--- config.mk ---
export PLATFORM = asap7
export DESIGN_NAME = parking_manager_mc
export DESIGN_NICKNAME = d
export VERILOG_FILES = /design/src/rtl/parking_pkg.sv /design/src/rtl/parking_manager_mc_cap_sched.sv /design/src/rtl/parking_manager_mc.sv
export SDC_FILE = /design/constraint.sdc
export NUM_CORES = 1
export LEC_CHECK = 0
export BUFFER_PORTS_ARGS = -buffer_cell BUFx2_ASAP7_75t_R
export CORE_MARGIN = 2
export CORE_UTILIZATION = 29
export CORNER = WC
export CTS_BUF_LIST = BUFx16f_ASAP7_75t_R
export CTS_CLUSTER_DIAMETER = 50
export CTS_CLUSTER_SIZE = 28
export DETAILED_ROUTE_END_ITERATION = 10
export GPL_TIMING_DRIVEN = 1
export SLEW_MARGIN = 20
export SYNTH_ARGS = -nofsm -noshare
export SYNTH_HDL_FRONTEND = slang
export SYNTH_SLANG_ARGS = --single-unit
--- constraint.sdc ---
# times in ps, capacitances in fF
create_clock -name clk -period 5520 [get_ports clk]
set_input_delay 1104 -clock clk [delete_from_list [all_inputs] [get_ports clk]]
set_output_delay 1104 -clock clk [all_outputs]
set_load 5 [all_outputs]
--- src/rtl/parking_pkg.sv ---
// -----------------------------------------------------------------------------
// parking_pkg
// Shared constants and helpers for the multi-class parking manager.
//   CNT_W_DEF : default width of every count / vacancy value
//   HOUR_W    : width of the time-of-day hour (0..23)
//   sat_sub   : subtraction clamped at zero (vacancies never go negative)
// -----------------------------------------------------------------------------
package parking_pkg;

    localparam int CNT_W_DEF = 16;
    localparam int HOUR_W    = 5;

    // Work in 32 bits so callers with any CNT_W can share one helper.
    function automatic logic [31:0] sat_sub(input logic [31:0] a, input logic [31:0] b);
        return (a > b) ? (a - b) : 32'd0;
    endfunction

endpackage

--- src/rtl/parking_manager_mc_cap_sched.sv ---
// -----------------------------------------------------------------------------
// parking_cap_sched
// Combinational hour -> capacity schedule.
//   hour_i    : current hour 0..23
//   uni_cap_o : uni capacity for that hour (shrinks by STEP per hour from
//               SHIFT_HOUR, floored at UNI_MIN)
//   gen_cap_o : remaining physical spaces, TOTAL_CAP - uni_cap
// -----------------------------------------------------------------------------
module parking_cap_sched
    import parking_pkg::*;
#(
    parameter int CNT_W      = CNT_W_DEF,
    parameter int TOTAL_CAP  = 700,
    parameter int UNI_CAP    = 500,
    parameter int UNI_MIN    = 200,
    parameter int STEP       = 50,
    parameter int SHIFT_HOUR = 13
) (
    input  logic [HOUR_W-1:0] hour_i,
    output logic [CNT_W-1:0]  uni_cap_o,
    output logic [CNT_W-1:0]  gen_cap_o
);

    logic [31:0] reduce;
    logic [31:0] cap;

    always_comb begin
        reduce = 32'd0;
        cap    = 32'(UNI_CAP);
        if (32'(hour_i) >= 32'(SHIFT_HOUR)) begin
            reduce = 32'(STEP) * (32'(hour_i) - 32'(SHIFT_HOUR));
            // Compare the reduction against the headroom rather than
            // subtracting first, so the floor is hit without wrapping.
            if (reduce >= 32'(UNI_CAP - UNI_MIN)) cap = 32'(UNI_MIN);
            else                                  cap = 32'(UNI_CAP) - reduce;
        end
    end

    assign uni_cap_o = CNT_W'(cap);
    assign gen_cap_o = CNT_W'(sat_sub(32'(TOTAL_CAP), cap));

endmodule

--- src/rtl/parking_manager_mc.sv ---
// -----------------------------------------------------------------------------
// parking_manager_mc
// Two-class (uni / general) parking-lot manager with an owned time-of-day
// clock. Uni capacity shrinks on an hourly schedule; freed spaces go to the
// general pool. Uni cars overflow into general spaces when uni is full.
//   clk, rst               : clock, synchronous active-high reset
//   start                  : enables time counting (events always accepted)
//   car_entered / is_uni_car_entered : single-cycle entry request + class
//   car_exited  / is_uni_car_exited  : single-cycle exit event + class
//   uni_car_parked, parked_car, uni_overflow : registered counts
//   uni_vacated_space, vacated_space         : free spaces (comb from regs)
//   uni_is_vacated_space, is_vacated_space   : non-zero vacancy flags
//   entry_ack, entry_reject, exit_err        : registered one-cycle pulses
//   clock_hour                               : current hour 0..23
// -----------------------------------------------------------------------------
module parking_manager_mc
    import parking_pkg::*;
#(
    parameter int CNT_W          = CNT_W_DEF,
    parameter int TOTAL_CAP      = 700,
    parameter int UNI_CAP        = 500,
    parameter int UNI_MIN        = 200,
    parameter int STEP           = 50,
    parameter int SHIFT_HOUR     = 13,
    parameter int START_HOUR     = 8,
    parameter int TICKS_PER_HOUR = 3600
) (
    input  logic              clk,
    input  logic              rst,
    input  logic              start,
    input  logic              car_entered,
    input  logic              is_uni_car_entered,
    input  logic              car_exited,
    input  logic              is_uni_car_exited,
    output logic [CNT_W-1:0]  uni_car_parked,
    output logic [CNT_W-1:0]  parked_car,
    output logic [CNT_W-1:0]  uni_overflow,
    output logic [CNT_W-1:0]  uni_vacated_space,
    output logic [CNT_W-1:0]  vacated_space,
    output logic              uni_is_vacated_space,
    output logic              is_vacated_space,
    output logic              entry_ack,
    output logic              entry_reject,
    output logic              exit_err,
    output logic [HOUR_W-1:0] clock_hour
);

    localparam int TICK_W = (TICKS_PER_HOUR > 1) ? $clog2(TICKS_PER_HOUR) : 1;
    localparam logic [TICK_W-1:0] TICK_LAST = TICK_W'(TICKS_PER_HOUR - 1);

    logic [CNT_W-1:0]  uni_q, uni_d;
    logic [CNT_W-1:0]  gen_q, gen_d;
    logic [CNT_W-1:0]  ovf_q, ovf_d;
    logic              ack_q, ack_d;
    logic              rej_q, rej_d;
    logic              err_q, err_d;
    logic [TICK_W-1:0] tick_q, tick_d;
    logic [HOUR_W-1:0] hour_q, hour_d;

    logic [CNT_W-1:0]  uni_cap, gen_cap;

    // Vacancy seen by the current registers and after this cycle's exit.
    logic [31:0] excess_q, excess_x;
    logic [31:0] uvac_x, gvac_x;

    parking_cap_sched #(
        .CNT_W      (CNT_W),
        .TOTAL_CAP  (TOTAL_CAP),
        .UNI_CAP    (UNI_CAP),
        .UNI_MIN    (UNI_MIN),
        .STEP       (STEP),
        .SHIFT_HOUR (SHIFT_HOUR)
    ) u_sched (
        .hour_i    (hour_q),
        .uni_cap_o (uni_cap),
        .gen_cap_o (gen_cap)
    );

    // ---------------- registered state ----------------
    always_ff @(posedge clk) begin
        if (rst) begin
            uni_q  <= '0;
            gen_q  <= '0;
            ovf_q  <= '0;
            ack_q  <= 1'b0;
            rej_q  <= 1'b0;
            err_q  <= 1'b0;
            tick_q <= '0;
            hour_q <= HOUR_W'(START_HOUR);
        end else begin
            uni_q  <= uni_d;
            gen_q  <= gen_d;
            ovf_q  <= ovf_d;
            ack_q  <= ack_d;
            rej_q  <= rej_d;
            err_q  <= err_d;
            tick_q <= tick_d;
            hour_q <= hour_d;
        end
    end

    // ---------------- time of day ----------------
    always_comb begin
        tick_d = tick_q;
        hour_d = hour_q;
        if (start) begin
            if (tick_q == TICK_LAST) begin
                tick_d = '0;
                hour_d = (hour_q == HOUR_W'(23)) ? '0 : hour_q + HOUR_W'(1);
            end else begin
                tick_d = tick_q + TICK_W'(1);
            end
        end
    end

    // ---------------- events ----------------
    // Exit is resolved first; entry then sees the vacancy it freed. Both use
    // the capacity of the current (pre-tick) hour.
    always_comb begin
        uni_d    = uni_q;
        gen_d    = gen_q;
        ovf_d    = ovf_q;
        ack_d    = 1'b0;
        rej_d    = 1'b0;
        err_d    = 1'b0;

        if (car_exited) begin
            if (is_uni_car_exited) begin
                // Overflow cars leave first so general spaces are returned early.
                if (ovf_q != '0)      ovf_d = ovf_q - CNT_W'(1);
                else if (uni_q != '0) uni_d = uni_q - CNT_W'(1);
                else                  err_d = 1'b1;
            end else begin
                if (gen_q != '0) gen_d = gen_q - CNT_W'(1);
                else             err_d = 1'b1;
            end
        end

        uvac_x   = sat_sub(32'(uni_cap), 32'(uni_d));
        excess_x = sat_sub(32'(uni_d), 32'(uni_cap));
        gvac_x   = sat_sub(sat_sub(sat_sub(32'(gen_cap), 32'(gen_d)), 32'(ovf_d)), excess_x);

        if (car_entered) begin
            if (is_uni_car_entered) begin
                if (uvac_x != 32'd0) begin
                    uni_d = uni_d + CNT_W'(1);
                    ack_d = 1'b1;
                end else if (gvac_x != 32'd0) begin
                    ovf_d = ovf_d + CNT_W'(1);
                    ack_d = 1'b1;
                end else begin
                    rej_d = 1'b1;
                end
            end else begin
                if (gvac_x != 32'd0) begin
                    gen_d = gen_d + CNT_W'(1);
                    ack_d = 1'b1;
                end else begin
                    rej_d = 1'b1;
                end
            end
        end
    end

    // ---------------- outputs ----------------
    // Uni cars above a shrunken uni capacity stay parked and eat general space.
    assign excess_q = sat_sub(32'(uni_q), 32'(uni_cap));

    assign uni_vacated_space = CNT_W'(sat_sub(32'(uni_cap), 32'(uni_q)));
    assign vacated_space     = CNT_W'(sat_sub(sat_sub(sat_sub(32'(gen_cap), 32'(gen_q)),
                                                      32'(ovf_q)), excess_q));

    assign uni_is_vacated_space = (uni_vacated_space != '0);
    assign is_vacated_space     = (vacated_space != '0);

    assign uni_car_parked = uni_q;
    assign parked_car     = gen_q;
    assign uni_overflow   = ovf_q;
    assign entry_ack      = ack_q;
    assign entry_reject   = rej_q;
    assign exit_err       = err_q;
    assign clock_hour     = hour_q;

endmodule

--- asap7_excerpts/config.mk ---
# Some lines of asap7/config.mk
# A value set with ?= is a default, which the design's own settings replace.
export DONT_USE_CELLS          = *x1p*_ASAP7* *xp*_ASAP7*
export DONT_USE_CELLS          += SDF* ICG*
export PLACE_DENSITY ?= 0.60
export MIN_ROUTING_LAYER       ?= M2
export MIN_CLK_ROUTING_LAYER   ?= M4
export MAX_ROUTING_LAYER       ?= M7
--- asap7_excerpts/tech.lef ---
# Some lines of asap7/lef/asap7_tech_1x_201209.lef
LAYER M1
  TYPE ROUTING ;
  DIRECTION VERTICAL ;
  PITCH 0.036 ;
  WIDTH 0.018 ;
END M1
LAYER M2
  TYPE ROUTING ;
  DIRECTION HORIZONTAL ;
  WIDTH 0.018 ;
  PITCH 0.045 0.036 ;
END M2
LAYER M3
  TYPE ROUTING ;
  DIRECTION VERTICAL ;
  PITCH 0.036 ;
  WIDTH 0.018 ;
END M3
LAYER M4
  TYPE ROUTING ;
  DIRECTION HORIZONTAL ;
  PITCH 0.048 ;
  WIDTH 0.024 ;
END M4
LAYER M5
  TYPE ROUTING ;
  DIRECTION VERTICAL ;
  PITCH 0.048 ;
  WIDTH 0.024 ;
END M5
LAYER M6
  TYPE ROUTING ;
  DIRECTION HORIZONTAL ;
  PITCH 0.064 ;
  WIDTH 0.032 ;
END M6
LAYER M7
  TYPE ROUTING ;
  DIRECTION VERTICAL ;
  PITCH 0.064 ;
  WIDTH 0.032 ;
  TYPE ROUTING ;
  DIRECTION VERTICAL ;
END M7
# Some lines of asap7/lef/asap7sc7p5t_28_R_1x_220121a.lef
SITE asap7sc7p5t
  CLASS CORE ;
  SIZE 0.054 BY 0.270 ;
END asap7sc7p5t
--- asap7_excerpts/setRC.tcl ---
# Some lines of asap7/setRC.tcl
# kohm/um and fF/um, for estimates until the routed wires are extracted.
set_layer_rc -layer M2 -resistance 4.62311E-02 -capacitance 1.84542E-01
set_layer_rc -layer M3 -resistance 3.63251E-02 -capacitance 1.53955E-01
set_layer_rc -layer M4 -resistance 2.03083E-02 -capacitance 1.89434E-01
set_layer_rc -layer M5 -resistance 1.93005E-02 -capacitance 1.71593E-01
set_layer_rc -layer M6 -resistance 1.18619E-02 -capacitance 1.76146E-01
set_layer_rc -layer M7 -resistance 1.25311E-02 -capacitance 1.47030E-01
set_wire_rc -signal -resistance 3.23151E-02 -capacitance 1.73323E-01
set_wire_rc -clock -resistance 5.13971E-02 -capacitance 1.44549E-01
--- asap7_excerpts/cells.lib ---
/* Excerpt of the cell library that the flow read, with its values unchanged. It holds, for a
   selection of cell families, the type with the most total area after synthesis of run 1. Some
   cells of the worst setup path after synthesis of run 1 are included. Some of that path's arcs
   have their delay table, with only the index points near the path's slews and loads. Where several
   tables fit an arc's edges, the slowest sets its delay; tables that set no delay on this path are
   left out. Units and nominal conditions, the same in each file, are given once. Other cells,
   attributes and tables are omitted. */
/* asap7/lib/NLDM/asap7sc7p5t_AO_RVT_SS_nldm_211120.lib.gz */
library (asap7sc7p5t_AO_RVT_SS_nldm_211120) {
  delay_model : table_lookup;
  capacitive_load_unit (1,ff);
  leakage_power_unit : "1pW";
  time_unit : "1ps";
  voltage_unit : "1V";
  input_threshold_pct_fall : 50;
  input_threshold_pct_rise : 50;
  nom_temperature : 100;
  nom_voltage : 0.63;
  output_threshold_pct_fall : 50;
  output_threshold_pct_rise : 50;
  slew_lower_threshold_pct_fall : 10;
  slew_lower_threshold_pct_rise : 10;
  slew_upper_threshold_pct_fall : 90;
  slew_upper_threshold_pct_rise : 90;
  operating_conditions (PVT_0P63V_100C) {
    process : 1;
    temperature : 100;
    voltage : 0.63;
  }
  lu_table_template (delay_template_7x7_x1) {
    variable_1 : input_net_transition;
    variable_2 : total_output_net_capacitance;
  }
  cell (AO21x1_ASAP7_75t_R) {
    area : 0.08748;
    leakage_power () {
      value : 1595.57;
    }
    pin (Y) {
      direction : output;
      function : "(A1 * A2) + (B)";
      max_capacitance : 46.08;
      timing () {
        related_pin : "A2";
        timing_sense : positive_unate;
        timing_type : combinational;
        cell_fall (delay_template_7x7_x1) {
          index_1 ("5, 10, 20");
          index_2 ("1.44, 2.88, 5.76");
          values ( \
            "33.2512, 41.1163, 55.5401", \
            "34.3991, 42.2846, 56.7174", \
            "37.2763, 45.1823, 59.6192" \
          );
        }
      }
    }
    pin (A1) {
      direction : input;
      capacitance : 0.514506;
    }
    pin (A2) {
      direction : input;
      capacitance : 0.528252;
    }
    pin (B) {
      direction : input;
      capacitance : 0.529141;
    }
  }
}
/* asap7/lib/NLDM/asap7sc7p5t_INVBUF_RVT_SS_nldm_220122.lib.gz */
library (asap7sc7p5t_INVBUF_RVT_SS_nldm_211120) {
  lu_table_template (delay_template_7x7_x1) {
    variable_1 : input_net_transition;
    variable_2 : total_output_net_capacitance;
  }
  cell (BUFx6f_ASAP7_75t_R) {
    area : 0.1458;
    pin (Y) {
      direction : output;
      function : "A";
      max_capacitance : 184.32;
      timing () {
        related_pin : "A";
        timing_sense : positive_unate;
        timing_type : combinational;
        cell_rise (delay_template_7x7_x1) {
          index_1 ("5, 10, 20, 40");
          index_2 ("5.76, 11.52");
          values ( \
            "24.3213, 31.0418", \
            "26.2877, 32.9521", \
            "29.8465, 36.5101", \
            "36.4116, 43.1712" \
          );
        }
      }
    }
    pin (A) {
      direction : input;
      capacitance : 1.11924;
    }
  }
}
/* asap7/lib/NLDM/asap7sc7p5t_OA_RVT_SS_nldm_211120.lib.gz */
library (asap7sc7p5t_OA_RVT_SS_nldm_211120) {
  lu_table_template (delay_template_7x7_x1) {
    variable_1 : input_net_transition;
    variable_2 : total_output_net_capacitance;
  }
  cell (OA21x2_ASAP7_75t_R) {
    area : 0.10206;
    pin (Y) {
      direction : output;
      function : "(A1 * B) + (A2 * B)";
      max_capacitance : 92.16;
      timing () {
        related_pin : "B";
        timing_sense : positive_unate;
        timing_type : combinational;
        when : "(A1 * !A2)";
        cell_rise (delay_template_7x7_x1) {
          index_1 ("10, 20, 40");
          index_2 ("1.44, 2.88");
          values ( \
            "32.7354, 38.5181", \
            "35.238, 41.0318", \
            "40.1875, 45.9779" \
          );
        }
      }
    }
    pin (A1) {
      direction : input;
      capacitance : 0.513005;
    }
    pin (A2) {
      direction : input;
      capacitance : 0.542924;
    }
    pin (B) {
      direction : input;
      capacitance : 0.531608;
    }
  }
}
/* asap7/lib/NLDM/asap7sc7p5t_SEQ_RVT_SS_nldm_220123.lib */
library (asap7sc7p5t_SEQ_RVT_SS_nldm_220123) {
  cell (DFFHQNx1_ASAP7_75t_R) {
    area : 0.2916;
    leakage_power () {
      value : 3148.24;
    }
    pin (QN) {
      direction : output;
      function : "IQN";
      max_capacitance : 46.08;
    }
    pin (CLK) {
      direction : input;
      capacitance : 0.446638;
    }
    pin (D) {
      direction : input;
      capacitance : 0.524726;
    }
    ff (IQN,IQNN) {
      clocked_on : "CLK";
      next_state : "!D";
    }
  }
}
/* asap7/lib/NLDM/asap7sc7p5t_SIMPLE_RVT_SS_nldm_211120.lib.gz */
library (asap7sc7p5t_SIMPLE_RVT_SS_nldm_211120) {
  lu_table_template (delay_template_7x7_x1) {
    variable_1 : input_net_transition;
    variable_2 : total_output_net_capacitance;
  }
  cell (AND2x2_ASAP7_75t_R) {
    area : 0.08748;
    leakage_power () {
      value : 2258.46;
    }
    pin (Y) {
      direction : output;
      function : "(A * B)";
      max_capacitance : 92.16;
      timing () {
        related_pin : "A";
        timing_sense : positive_unate;
        timing_type : combinational;
        cell_fall (delay_template_7x7_x1) {
          index_1 ("10, 20, 40, 80");
          index_2 ("1.44, 2.88");
          values ( \
            "31.3607, 36.1011", \
            "34.9035, 39.6551", \
            "42.3114, 47.0452", \
            "54.4402, 59.4088" \
          );
        }
      }
    }
    pin (A) {
      direction : input;
      capacitance : 0.447496;
    }
    pin (B) {
      direction : input;
      capacitance : 0.490388;
    }
  }
  cell (XNOR2x2_ASAP7_75t_R) {
    area : 0.16038;
    leakage_power () {
      value : 3279.96;
    }
    pin (Y) {
      direction : output;
      function : "(A * B) + (!A * !B)";
      max_capacitance : 92.16;
    }
    pin (A) {
      direction : input;
      capacitance : 0.902191;
    }
    pin (B) {
      direction : input;
      capacitance : 0.858791;
    }
  }
}
* After elaboration in Yosys (flattened, before gate mapping)
Cells that the tools add are included.
** Operators by class
- $add $sub $neg :: 21
- Multipliers :: 1
- Div/mod/pow operators :: 0
- Order comparisons :: 13
- Eq/ne operators :: 2
- Shift-type cells :: 0
- Mux-type cells :: 45
- Bitwise logic cells :: 2
- Reductions and logical operators :: 10
** Operators by type and width (number)
- $mux W16 :: 23
- $mux W32 :: 10
- $gt A16 B16 Y1 :: 6
- $sub A16 B16 Y17 :: 5
- $reduce_bool A16 Y1 :: 5
- $gt A32 B16 Y1 :: 2
- $gt A32 B32 Y1 :: 2
- $reduce_bool A32 Y1 :: 2
- $sub A32 B16 Y32 :: 2
- $add A16 B1 Y16 const B :: 3
- $sub A16 B1 Y16 const B :: 3
- $ge A32 B9 Y1 const B :: 1
- $gt A10 B32 Y1 const A :: 1
- $mul A5 B32 Y31 const A :: 1
- $sub A16 B16 Y16 :: 2
- $sub A32 B32 Y32 :: 1
- $sub A9 B32 Y32 const A :: 1
- $sub A10 B16 Y16 const A :: 1
- $add A12 B1 Y12 const B :: 1
- $eq A12 B12 Y1 const B :: 1
- $mux W12 :: 1
- $mux W1 :: 10
- $sub A5 B4 Y6 const B :: 1
- $add A5 B1 Y5 const B :: 1
- other kinds (6) :: 8
** Word-level totals
- Register bits :: 68
- Bits in latches :: 0
- Bits in writable memories :: 0
- Memory bits (read-only) :: 0
- Input bits :: 7
- Output and inout bits :: 90
- Word-level logic and storage cells :: 102
- Memories kept :: 0

* Depth between registers and ports, before layout
Gate-level depths: netlist of run 1.
- Depth in word-level cells :: 18
- Gate-level depth with buffers :: 37
- Mapped depth without buffers :: 31

* Cells and area by module
A second synthesis of run 1 with hierarchy kept.
** Unflattened totals
- Cells, all modules :: 2144
- Area total of the unflattened synthesis :: 243.282 um2
** By module, submodules not included
- parking_manager_mc :: times used 1, cells each 2043, area each 233.732 um2, sequential area each 19.829 um2
- parking_cap_sched :: times used 1, cells each 101, area each 9.550 um2, sequential area each 0.000 um2

* Least setup slack after synthesis of run 1
Ideal clock, no wire load.
- Path type :: flip-flop to output port
- From :: register hour_q[0], in the netlist clock_hour[0]
- To :: output is_vacated_space
- Arrival time :: 1652.2 ps
- Data required time :: 4416.0 ps
- Slack :: 2763.8 ps
- Stages on the path, launching flop included :: 37
- Buffers on the path :: 7
- Cell sequence :: DFFHQNx1 -> BUFx6f -> BUFx6f -> BUFx2 -> AND2x2 -> OR3x1 -> AO32x1 -> AO21x1 -> FAx1 -> AND2x2 -> OA21x2 -> BUFx6f -> AND3x1 -> BUFx3 -> INVx1 -> FAx1 -> OR2x2 -> OA21x2 -> AO21x1 -> AND4x1 -> OR3x1 -> XOR2x2 -> MAJx2 -> AND2x2 -> AO21x2 -> AO21x1 -> BUFx3 -> AO21x1 -> BUFx6f -> FAx1 -> OA31x2 -> OA31x2 -> OA31x2 -> OA31x2 -> XOR2x2 -> OR4x1 -> OA21x2
** On the way
- Cells in the longest elaborated chain, start to end :: 14
- Elaborated cells on any way between the ends :: 23
- Those cells by class :: add/sub (7); mul (1); order compare (7); mux (7); reduce/logical (1)
** Ends and longest elaborated chain
- start: declaration :: RTL line parking_manager_mc.sv:58 : logic [HOUR_W-1:0] hour_q, hour_d;
- start signal: assignment :: RTL line parking_manager_mc.sv:89 : hour_q <= HOUR_W'(START_HOUR);
- start signal: assignment :: RTL line parking_manager_mc.sv:98 : hour_q <= hour_d;
- $sub A5 B4 Y6 :: RTL line parking_manager_mc_cap_sched.sv:31 : reduce = 32'(STEP) * (32'(hour_i) - 32'(SHIFT_HOUR));
- $mul A5 B32 Y31 :: RTL line parking_manager_mc_cap_sched.sv:31
- $sub A9 B32 Y32 / $ge A32 B9 Y1 (equally long branches) :: RTL line parking_manager_mc_cap_sched.sv:35, parking_manager_mc_cap_sched.sv:34
- $mux W32 :: RTL line parking_manager_mc_cap_sched.sv:34 : if (reduce >= 32'(UNI_CAP - UNI_MIN)) cap = 32'(UNI_MIN);
- $mux W32 (*) :: RTL line parking_manager_mc_cap_sched.sv:30 : if (32'(hour_i) >= 32'(SHIFT_HOUR)) begin
- $gt A10 B32 Y1 / $sub A10 B16 Y16 (equally long branches) :: RTL line parking_pkg.sv:15 : return (a > b) ? (a - b) : 32'd0;
- $mux W16 :: RTL line parking_pkg.sv:15
- $sub A16 B16 Y17 / $gt A16 B16 Y1 (equally long branches) :: RTL line parking_pkg.sv:15
- $mux W32 :: RTL line parking_pkg.sv:15
- $sub A32 B16 Y32 / $gt A32 B16 Y1 (equally long branches) :: RTL line parking_pkg.sv:15
- $mux W32 :: RTL line parking_pkg.sv:15
- $gt A32 B32 Y1 / $sub A16 B16 Y16 (equally long branches) :: RTL line parking_pkg.sv:15
- $mux W16 (*) :: RTL line parking_pkg.sv:15
- $reduce_bool A16 Y1 (*) :: RTL line parking_manager_mc.sv:174 : assign is_vacated_space = (vacated_space != '0);
- end: declaration :: RTL line parking_manager_mc.sv:41 : output logic is_vacated_space,
Mark *: on every way between the ends. The rest lies on a longest branch, timed or not.

* Final worst setup path of run 1
- From :: register hour_q[0], in the netlist clock_hour[0]
- To :: output vacated_space[1]
** On the way
- Cells in the longest elaborated chain, start to end :: 13
- Elaborated cells on any way between the ends :: 22
- Those cells by class :: add/sub (7); mul (1); order compare (7); mux (7)
** Ends and longest elaborated chain
- $sub A5 B4 Y6 :: RTL line parking_manager_mc_cap_sched.sv:31
- $mul A5 B32 Y31 :: RTL line parking_manager_mc_cap_sched.sv:31
- $sub A9 B32 Y32 / $ge A32 B9 Y1 (equally long branches) :: RTL line parking_manager_mc_cap_sched.sv:35, parking_manager_mc_cap_sched.sv:34
- $mux W32 :: RTL line parking_manager_mc_cap_sched.sv:34
- $mux W32 (*) :: RTL line parking_manager_mc_cap_sched.sv:30
- $gt A10 B32 Y1 / $sub A10 B16 Y16 (equally long branches) :: RTL line parking_pkg.sv:15
- $mux W16 :: RTL line parking_pkg.sv:15
- $sub A16 B16 Y17 / $gt A16 B16 Y1 (equally long branches) :: RTL line parking_pkg.sv:15
- $mux W32 :: RTL line parking_pkg.sv:15
- $sub A32 B16 Y32 / $gt A32 B16 Y1 (equally long branches) :: RTL line parking_pkg.sv:15
- $mux W32 :: RTL line parking_pkg.sv:15
- $gt A32 B32 Y1 / $sub A16 B16 Y16 (equally long branches) :: RTL line parking_pkg.sv:15
- $mux W16 (*) :: RTL line parking_pkg.sv:15
- end: declaration :: RTL line parking_manager_mc.sv:39 : output logic [CNT_W-1:0] vacated_space,
Marked as above.

* Use of the excerpt's cells after synthesis of run 1
** Cells by type
- DFFHQNx1 :: number 68, area of all instances 19.829 um2
- XNOR2x2 :: number 121, area of all instances 19.406 um2
- AND2x2 :: number 124, area of all instances 10.848 um2
- AO21x1 :: number 85, area of all instances 7.436 um2
- OA21x2 :: number 48, area of all instances 4.899 um2
- BUFx6f :: number 17, area of all instances 2.479 um2
- other types (53) :: number 1009, area of all instances 110.269 um2
- all cells :: number 1472, area of all instances 175.164 um2

* Worst setup path after synthesis of run 1, arc by arc
Ideal clock, no wire load.
** Launch
- Path type :: flip-flop to output port
- Clock arrival at the launching flip-flop :: 0.0 ps
** Arc by arc
- DFFHQNx1 :: pins CLK->QN, transitions rise->fall, input slew 0.0 ps, fanout 1, load capacitance 1.12 fF, cell delay 71.7 ps, arrival at the output 71.7 ps
- BUFx6f :: pins A->Y, transitions fall->fall, input slew 35.8 ps, fanout 9, load capacitance 8.33 fF, cell delay 40.2 ps, arrival at the output 111.9 ps
- BUFx6f :: pins A->Y, transitions fall->fall, input slew 21.6 ps, fanout 10, load capacitance 6.03 fF, cell delay 33.0 ps, arrival at the output 144.9 ps
- BUFx2 :: pins A->Y, transitions fall->fall, input slew 17.5 ps, fanout 10, load capacitance 5.99 fF, cell delay 45.2 ps, arrival at the output 190.1 ps
- AND2x2 :: pins A->Y, transitions fall->fall, input slew 36.6 ps, fanout 1, load capacitance 0.51 fF, cell delay 38.0 ps, arrival at the output 228.1 ps
- OR3x1 :: pins B->Y, transitions fall->fall, input slew 11.4 ps, fanout 1, load capacitance 0.37 fF, cell delay 41.1 ps, arrival at the output 269.2 ps
- AO32x1 :: pins B2->Y, transitions fall->fall, input slew 15.5 ps, fanout 1, load capacitance 0.53 fF, cell delay 44.5 ps, arrival at the output 313.7 ps
- AO21x1 :: pins A2->Y, transitions fall->fall, input slew 16.8 ps, fanout 1, load capacitance 1.68 fF, cell delay 37.7 ps, arrival at the output 351.4 ps
- FAx1 :: pins A->SN, transitions fall->rise, input slew 24.8 ps, fanout 4, load capacitance 2.39 fF, cell delay 103.2 ps, arrival at the output 454.6 ps
- AND2x2 :: pins B->Y, transitions rise->rise, input slew 126.5 ps, fanout 4, load capacitance 2.60 fF, cell delay 60.5 ps, arrival at the output 515.1 ps
- OA21x2 :: pins B->Y, transitions rise->rise, input slew 29.9 ps, fanout 1, load capacitance 1.12 fF, cell delay 36.4 ps, arrival at the output 551.5 ps
- BUFx6f :: pins A->Y, transitions rise->rise, input slew 17.4 ps, fanout 10, load capacitance 7.15 fF, cell delay 30.5 ps, arrival at the output 582.0 ps
- [13 not listed]
- AO21x1 :: pins A1->Y, transitions fall->fall, input slew 32.2 ps, fanout 1, load capacitance 0.59 fF, cell delay 36.7 ps, arrival at the output 1178.1 ps
- BUFx3 :: pins A->Y, transitions fall->fall, input slew 14.4 ps, fanout 8, load capacitance 6.69 fF, cell delay 38.7 ps, arrival at the output 1216.8 ps
- AO21x1 :: pins A1->Y, transitions fall->fall, input slew 29.4 ps, fanout 1, load capacitance 1.12 fF, cell delay 39.3 ps, arrival at the output 1256.1 ps
- BUFx6f :: pins A->Y, transitions fall->fall, input slew 19.2 ps, fanout 3, load capacitance 3.12 fF, cell delay 28.8 ps, arrival at the output 1284.9 ps
- FAx1 :: pins CI->CON, transitions fall->rise, input slew 12.7 ps, fanout 2, load capacitance 1.37 fF, cell delay 38.6 ps, arrival at the output 1323.5 ps
- OA31x2 :: pins B1->Y, transitions rise->rise, input slew 71.7 ps, fanout 1, load capacitance 0.82 fF, cell delay 54.2 ps, arrival at the output 1377.7 ps
- OA31x2 :: pins A2->Y, transitions rise->rise, input slew 18.1 ps, fanout 2, load capacitance 1.68 fF, cell delay 42.3 ps, arrival at the output 1420.0 ps
- OA31x2 :: pins A2->Y, transitions rise->rise, input slew 23.0 ps, fanout 3, load capacitance 2.26 fF, cell delay 46.4 ps, arrival at the output 1466.4 ps
- OA31x2 :: pins A2->Y, transitions rise->rise, input slew 27.0 ps, fanout 1, load capacitance 0.90 fF, cell delay 41.9 ps, arrival at the output 1508.3 ps
- XOR2x2 :: pins B->Y, transitions rise->fall, input slew 17.9 ps, fanout 2, load capacitance 1.04 fF, cell delay 41.5 ps, arrival at the output 1549.8 ps
- OR4x1 :: pins A->Y, transitions fall->fall, input slew 16.8 ps, fanout 1, load capacitance 0.54 fF, cell delay 50.3 ps, arrival at the output 1600.1 ps
- OA21x2 :: pins A2->Y, transitions fall->fall, input slew 20.5 ps, fanout 1, load capacitance 5.00 fF, cell delay 52.1 ps, arrival at the output 1652.2 ps
** End of the path
- Arrival time :: 1652.2 ps
- Data required time :: 4416.0 ps
- Slack :: 2763.8 ps

==> metrics.txt, run 1 <==
run status=complete, no violations; critical path arrival=1961 ps; setup violators final=0; Routed WL=4770 microns; clk sinks=68; post-CTS setup buffer count=0; Largest stage delay, worst path=115 ps; DRT Pass-1 Iters=6; final hold vios=0; Max clock buf depth=2; Fin Setup TNS=0 ps; largest family of logic cells by synthesized area=simple AND/OR/NAND/NOR gates; Primary FF master, synth=DFFHQNx1; worst-margin pin slew=244.3 ps; Final Util=30.78%; Worst Setup SP=clock_hour[0]; Die X-Extent=between 20 and 30 microns; hold_ws=97.28 ps; RSZ-0062 raised after global routing=no; post-synthesis compound-gate area fraction=26.69%; Yosys top cell area share=a little under an eighth; gr ovfl total=0; DR WL/cell=2.846 microns; Adder-Cell Fraction of Synth Area=4.536%; Root Buffer=BUFx16f; Critical R2R Launch=clock_hour[0]; Max Cap Viol=0; DRC Markers=0; Post-DP HPWL=roughly 4000 microns; cell count after synthesis=1472; Antenna Diode Count=0; area growth from synthesis to layout=4.686%; port bufs=84; largest net degree at the start of global routing=37; vias in the first global route=12320; antenna-violating nets left=0; worst skew pair latency=between 70 and 80 ps; CP Max Fanout=27; row count=90; Slew HR=23.65%; Post-Syn Area=between 150 and 200 sq um; GP Congestion=0.5893; Worst Min Path Start=tick_q[3]; Area contributors post-synth=DFFHQNx1 11%, XNOR2x2 11%, AND2x2 6.2%; simple-gate portion of the synthesized area=a little over a third; via count=14130; die height=approximately 29 microns; Worst R2R End=uni_overflow[5]; Synth cell types=just under 60; vias per cell=8.430; Worst-path clk slew=17 ps; first-pass GRT wire length=roughly 7000 microns; # hold bufs at CTS=0; Inserted Clock Buffers=9; I/O pins=97; CTS resizes=0; CP Capture Type=output pin; Initial Util=29.40%; H-Tree Depth=3; Final period util=a little under three fifths; CP Launch Type=flip-flop; Crit Path Class=reg2out; FF-to-FF path depth=32; Slew Limit Fails=0; CTS tree=done; CP required=4416 ps; worst setup path end=vacated_space[1]; Post-Route Skew=about 5.4 ps; number of nets in the layout=~1500; die area=816.6 sq um; yosys warns=1; Synth async-reset ratio=0%; R2R setup slack=3500 ps; register bit total from synthesis=roughly 70; Iteration-0 DRC Markers=approximately 410; slowest cell on the critical path=FAx1; Highest Clock Rate=326.3 MHz; post-synthesis average cell area=roughly 0.12 sq um; ratio of cells with drive above 1 in the final layout=42.31%; Total GRT Usage=6.766%; HP Class=reg2reg; fin crit period=3065 ps; core area=about 600 sq um; post-synthesis sequential area ratio=a little under an eighth; largest area contributor in the netlist=DFFHQNx1; CP dominant cell by count=AO21x1; XOR/XNOR Fraction of Synth Area=14.52%
[placed cells by master (no fill, tap or decap), drive strengths merged, types with 23 or more instances in the layout]
master	count
MAJ	45
INV	103
AND4	63
BUF	107
DFFHQN	68
OA211	26
OA21	48
AND3	96
XOR2	32
AND2	127
OR2	39
OAI21	32
NOR2	59
AOI21	37
AO21	86
OR3	64
OR4	29
OA31	23
NAND2	86
XNOR2	126
AND5	24
[area by class of cell]
| class | instances | area (sq um) |
|---|---|---|
| Clock buffer | 11 | 3.528 |
| Clock inverter | 5 | 0.9477 |
| Fill cell | 2713 | 412.4 |
| Inverter | 100 | 4.505 |
| Multi-Input combinational cell | 1204 | 141.8 |
| Sequential cell | 68 | 19.84 |
| Tap cell | 180 | 5.249 |
| Tie cell | 12 | 0.5249 |
| Timing Repair Buffer | 96 | 6.998 |
[per-layer routing]
metal | routed length (microns) | vias to the layer above | share of wire [%] | track usage (%)
M1 | - | 5299 | - | -
M2 | 1842 | 7904 | 39 | 15.47
M3 | 2325 | 837 | 49 | 13.65
M4 | 483 | 88 | 10 | 2.311
M5 | 118 | 0 | 2.5 | 1.336
M6 | 0 | 0 | 0 | 0
M7 | 0 | - | 0 | 0
[worst max-delay path, delay by kind of cell (launching register included)]
family | cells | cell delay, ps
AO/OA/AOI/OAI | 13 | 617
adder cells (fa/ha/maj) | 3 | 239
buffers and inverters | 4 | 249
XOR/XNOR | 1 | 65
flip-flops | 1 | 71
AND/OR/NAND/NOR | 11 | 635
[flip-flops by register name, indices dropped and copies added, names as in the netlist]
signal,cells
clock_hour,5
exit_err,1
tick_q,12
uni_overflow,16
entry_reject,1
uni_car_parked,16
entry_ack,1
parked_car,16
[per-stage QoR]
step	instance area [sq um]	instances	worst slack, ps
floorplan	175.6	1483	2764
global placement	178.9	1660	2581
detailed placement	178.9	1660	2545
CTS	183.4	1676	2461
global route	183.4	1676	2376
finish	183.4	1676	2455
[Yosys cell counts (4+ instances only)]
master,count
AND2x2,124
AND4x1,59
INVx1,96
BUFx3,17
AO211x2,13
NAND3x1,21
NAND2x1,85
AO31x2,21
OR3x1,64
AO221x1,15
AND5x1,23
MAJx2,45
BUFx6f,17
OA21x2,48
AOI21x1,37
BUFx2,61
XNOR2x2,121
XOR2x2,31
AO22x1,8
OA211x2,26
AOI22x1,6
AO21x1,85
NOR3x1,17
AO32x1,9
OA31x2,23
OR5x1,13
DFFHQNx1,68
FAx1,10
AOI211x1,13
AND3x1,93
XNOR2x1,5
AND4x2,4
AOI221x1,6
OR2x2,39
OAI21x1,32
NOR2x1,59
OR4x1,27
[worst min path at each step]
stage | to | cells after the start
after global routing | tick_q[3] | 2
after global placement | tick_q[3] | 2
after CTS | tick_q[3] | 2
after floorplan | tick_q[3] | 2
after detailed placement | tick_q[3] | 2
final | tick_q[3] | 2
[cells by family (layout without fill, tap and decap cells)]
family,Yosys count,count (layout)
other cells,1,12
compound gates,353,353
flops,68,68
buf+inv,199,212
fa+ha+maj,55,55
simple gates,638,638
xor+xnor,158,158
Power of run 1 is not shown: default switching activity piles up to over one toggle a cycle in this logic, so the estimate is an artifact.
==> run 2: changes to the inputs <==
==> constraint.sdc (replaced) <==
# times in ps, capacitances in fF
create_clock -name clk -period 2770 [get_ports clk]
set_input_delay 554 -clock clk [delete_from_list [all_inputs] [get_ports clk]]
set_output_delay 554 -clock clk [all_outputs]
set_load 5 [all_outputs]
==> run 2 against run 1 <==
  * Wire length up 0.96%
  * Sequential share of layout area hardly changed
  * Critical path depth up 1
  * Critical endpoint unchanged
==> metrics.txt, run 2 (synthesized netlist as in run 1, its figures left out) <==
run status=complete, no violations; vias in the first global route=12470 (+1.2%); Largest stage delay, worst path=118 ps (+4 ps); I/O pins=97 (unchanged); CP required=2216 ps (-2200 ps); Highest Clock Rate=399.1 MHz; RSZ-0062 raised after global routing=no; Die X-Extent=28.58 microns (unchanged); Iteration-0 DRC Markers=317 (-22%); core area=595.7 sq um (unchanged); ratio of cells with drive above 1 in the final layout=42.37% (+0.059 points); largest net degree at the start of global routing=28 (-24%); Routed WL=4816 microns (+0.96%); # hold bufs at CTS=0 (unchanged); Antenna Diode Count=0 (unchanged); Crit Path Class=reg2out; Inserted Clock Buffers=9 (unchanged); fin crit period=2506 ps; Final period util=90.46%; Post-DP HPWL=3953 microns (+0.56%); Max Cap Viol=0 (unchanged); CTS resizes=0 (unchanged); final hold vios=0 (unchanged); Largest delay share family, worst path=compound AO/OA/AOI/OAI gates; area growth from synthesis to layout=4.245%; Total GRT Usage=6.814% (+0.048 points); DR WL/cell=2.865 microns (+0.66%); CP Launch Type=flip-flop; number of nets in the layout=1513 (+0.33%); Initial Util=29.40% (unchanged); DRC Markers=0 (unchanged); CP dominant cell by count=AO21x1; critical path arrival=1952 ps (-9 ps); number of fill cells=2719 (+0.22%); row count=90 (unchanged); Slew HR=26.71% (+3.1 points); most common cell after layout, fill and taps aside=AND2x2; die height=28.58 microns (unchanged); CTS tree=done; DRT Pass-1 Iters=4 (-2); CP Max Fanout=27 (unchanged); Slew Limit Fails=0 (unchanged); most frequent cells in the layout=124 x AND2x2, 121 x XNOR2x2, 101 x BUFx2; H-Tree Depth=3 (unchanged); die area=816.6 sq um (unchanged); via count=14160 (+0.21%); clk sinks=68 (unchanged); antenna-violating nets left=0 (unchanged); worst skew pair latency=72 ps (about the same); first-pass GRT wire length=7102 microns (+0.75%); GP Congestion=0.6190 (+5.0%); Root Buffer=BUFx16f; Worst-path clk slew=15 ps (about the same); setup violators final=0 (unchanged); HP Class=reg2reg; port bufs=84 (unchanged); Buf/Inv on CP=5 (+1); Fin Setup TNS=0 ps (unchanged); worst-margin pin slew=234.5 ps (-9.778 ps); post-CTS setup buffer count=0 (unchanged); CP Capture Type=output pin; vias per cell=8.422 (about the same); slowest cell on the critical path=FAx1; gr ovfl total=0 (unchanged); Post-Route Skew=5.456 ps (+0.01185 ps); Max clock buf depth=2 (unchanged)
## run 2: cell types whose count changed in the layout (fill, tap and decap cells not counted), sizes merged
cell,previous run,this run
INV,103,107
BUF,107,110
CKINVDC,2,0
## run 2: final timing paths
path / start / endpoint / slack (ps) / depth (start not counted)
worst max-delay path: clock_hour[0] / vacated_space[1] / 264 / 33
worst min-delay path: tick_q[3] / tick_q[3] / 98 / 2
worst max register to register: clock_hour[0] / uni_overflow[3] / 770 / 33
worst min register to register: tick_q[3] / tick_q[3] / 98 / 2
## run 2: layer usage
layer / track usage [%] / up-vias / wire [microns]
M4: 2.054 / 87 / 500
M2: 15.97 / 7905 / 1871
M6: 0 / 0 / 0
M1: - / 5309 / -
M3: 13.77 / 857 / 2349
M7: 0 / - / 0
M5: 1.149 / 0 / 95
## run 2: metrics by stage
stage               instance area [sq um]  cells  utilization [%]  hold slack, ps  setup WS (ps)
floorplan                           175.6   1483                -           93.86          563.8
CTS                                 182.6   1681            30.65           97.99          267.0
global placement                    179.1   1663            30.07           96.30          394.5
global route                        182.6   1681            30.65           101.7          188.0
detailed placement                  179.3   1665            30.09           97.04          352.1
finish                              182.6   1681            30.65           97.53          264.3
## run 2: area by class of cell
cell class / instances / area, sq um / area share (%)
Clock buffer: 9 / 2.887 / 1.581
Clock inverter: 7 / 0.4520 / 0.2475
Inverter: 100 / 4.505 / 2.467
Multi-Input combinational cell: 1204 / 141.8 / 77.64
Sequential cell: 68 / 19.84 / 10.87
Tap cell: 180 / 5.249 / 2.874
Tie cell: 12 / 0.5249 / 0.2874
Timing Repair Buffer: 101 / 7.363 / 4.032
## run 2: worst min-delay path, cell delays in order, from the launching register on
cell and delay [ps]:
DFFHQNx1 77, NAND2x1 16, AND3x1 23
Power of run 2 is left out for the same reason.
==> run 3: changes to the inputs <==
--- a/config.mk
+++ b/config.mk
@@ -14,6 +14,7 @@
 export CTS_CLUSTER_SIZE = 28
 export DETAILED_ROUTE_END_ITERATION = 10
 export GPL_TIMING_DRIVEN = 1
+export PLACE_DENSITY_LB_ADDON = 0.15
 export SLEW_MARGIN = 20
 export SYNTH_ARGS = -nofsm -noshare
 export SYNTH_HDL_FRONTEND = slang
==> run 3 against run 2 <==
  * Count of clock-buffer cells in the layout is 1 higher
  * Die area stayed put
  * Non-clock buffer count is 5 lower
  * Final cell count is 0.30% lower
  * First-iteration DRC count is 22% lower
  * Sequential share of layout area hardly changed
  * Global-route usage is 0.45 points higher
  * Clock skew is 6.2 ps higher
  * Critical path depth is 2 lower
  * Critical path type unchanged
  * Highest routed layer unchanged
==> metrics.txt, run 3 (synthesized netlist as in run 1, its figures left out) <==
port bufs=84 (unchanged); vias per cell=8.328 (-1.1%); Max Cap Viol=0 (unchanged); Total GRT Usage=7.262% (+0.45 points); Slew Limit Fails=0 (unchanged); Multi-input gate area=141.8 sq um (unchanged); final hold vios=0 (unchanged); worst skew pair latency=76 ps (+4 ps); wire length on M4=325 microns (-35%); antenna-violating nets left=0 (unchanged); die area=816.6 sq um (unchanged); Post-DP HPWL=4240 microns (+7.3%); worst-margin pin slew=224.1 ps (-10.41 ps); vias in the first global route=12100 (-3.0%); run status=complete, no violations; Worst-path clk slew=19 ps (+3 ps); Post-Route Skew=11.66 ps (+6.201 ps); Max clock buf depth=2 (unchanged); area growth from synthesis to layout=4.462%; Slew HR=29.96% (+3.3 points); HP Class=reg2reg; ratio of cells with drive above 1 in the final layout=42.38% (about the same); CTS tree=done; largest net degree at the start of global routing=28 (unchanged); WL M3=2534 microns (+7.9%); top sig layer=M5; clk sinks=68 (unchanged); CTS resizes=0 (unchanged); DRC Markers=0 (unchanged); Register Area=19.86 sq um (about the same); I/O pins=97 (unchanged); row count=90 (unchanged); DRT Pass-1 Iters=4 (unchanged); CP required=2216 ps (about the same); fin crit period=2491 ps (-14.47 ps); CP Launch Type=flip-flop; Root Buffer=BUFx16f; core area=595.7 sq um (unchanged); R2R setup slack=787 ps (+17 ps); critical path arrival=1937 ps (-14 ps); most common cell after layout, fill and taps aside=AND2x2; Largest stage delay, worst path=111 ps (-8 ps); # hold bufs at CTS=0 (unchanged); gr ovfl total=0 (unchanged); RSZ-0062 raised after global routing=no; CP dominant cell by count=AO21x1; Die X-Extent=28.58 microns (unchanged); Fin Setup TNS=0 ps (unchanged); die height=28.58 microns (unchanged); Antenna Diode Count=0 (unchanged); Routed WL=5139 microns (+6.7%); setup violators final=0 (unchanged); Iteration-0 DRC Markers=247 (-22%); DR WL/cell=3.066 microns (+7.0%); GP Congestion=0.5939 (-4.1%); Inserted Clock Buffers=9 (unchanged); CP Max Fanout=21 (-22%); Initial Util=29.40% (unchanged); number of nets in the layout=1508 (-0.33%); post-CTS setup buffer count=0 (unchanged); Highest Clock Rate=401.4 MHz (+0.58%); number of fill cells=2873 (+5.7%); via count=13960 (-1.4%); CP Capture Type=output pin; Crit Path Class=reg2out; M2 wire length=2202 microns (+18%); first-pass GRT wire length=7413 microns (+4.4%); Final period util=89.94% (-0.52 points); slowest cell on the critical path=FAx1; H-Tree Depth=3 (unchanged); most frequent cells in the layout=124 x AND2x2, 121 x XNOR2x2, 96 x BUFx2
[run 3: cell count changes in the layout (fill, tap and decap cells not counted)]
cell,before,now
INVx6,0,2
INVx5,2,3
CKINVDCx6p67,0,1
DFFHQNx2,1,2
INVx3,3,2
INVx1,97,95
BUFx16f,9,10
INVx2,5,3
BUFx2,101,96
DFFHQNx1,67,66
[run 3: critical path, delay by kind of cell, from the launching register on]
family          cells  cell delay [ps]
fa+ha+maj           3              235
simple gates       10              596
compound gates     13              616
xor+xnor            1               67
buf+inv             4              263
flops               1               72
[run 3: path summary, 6_finish.rpt]
path	from	endpoint	cells after the start
worst min-delay path	tick_q[3]	tick_q[3]	2
worst max-delay path	clock_hour[1]	vacated_space[1]	31
worst max register to register	clock_hour[1]	uni_overflow[3]	31
worst min register to register	tick_q[3]	tick_q[3]	2
[run 3: final cells by class]
type / count / area share, %
clock buffers: 10 / 1.753
clock inverters: 6 / 0.4701
inverters: 100 / 2.462
multi-input cells: 1204 / 77.48
flip-flops and latches: 68 / 10.85
well taps: 180 / 2.869
tie cells: 12 / 0.2869
repair buffers: 96 / 3.825
[run 3: per-layer routing]
layer,GRT usage [%],vias up
M5,1.106,0
M4,1.816,72
M2,17.22,7962
M6,0,0
M7,0,-
M3,14.87,627
M1,-,5296
[run 3: per-stage QoR]
| step | setup slack [ps] | hold WS, ps | cells | utilization, % | cell area, sq um |
|---|---|---|---|---|---|
| finish | 278.8 | 98.18 | 1676 | 30.71 | 183.0 |
| global route | 196.9 | 102.6 | 1676 | 30.71 | 183.0 |
| CTS | 252.1 | 97.71 | 1676 | 30.71 | 183.0 |
| detailed placement | 335.0 | 97.10 | 1660 | 30.03 | 178.9 |
| global placement | 360.5 | 95.67 | 1660 | 30.03 | 178.9 |
| floorplan | 563.8 | 93.86 | 1483 | - | 175.6 |
Power of run 3 is left out for the same reason.
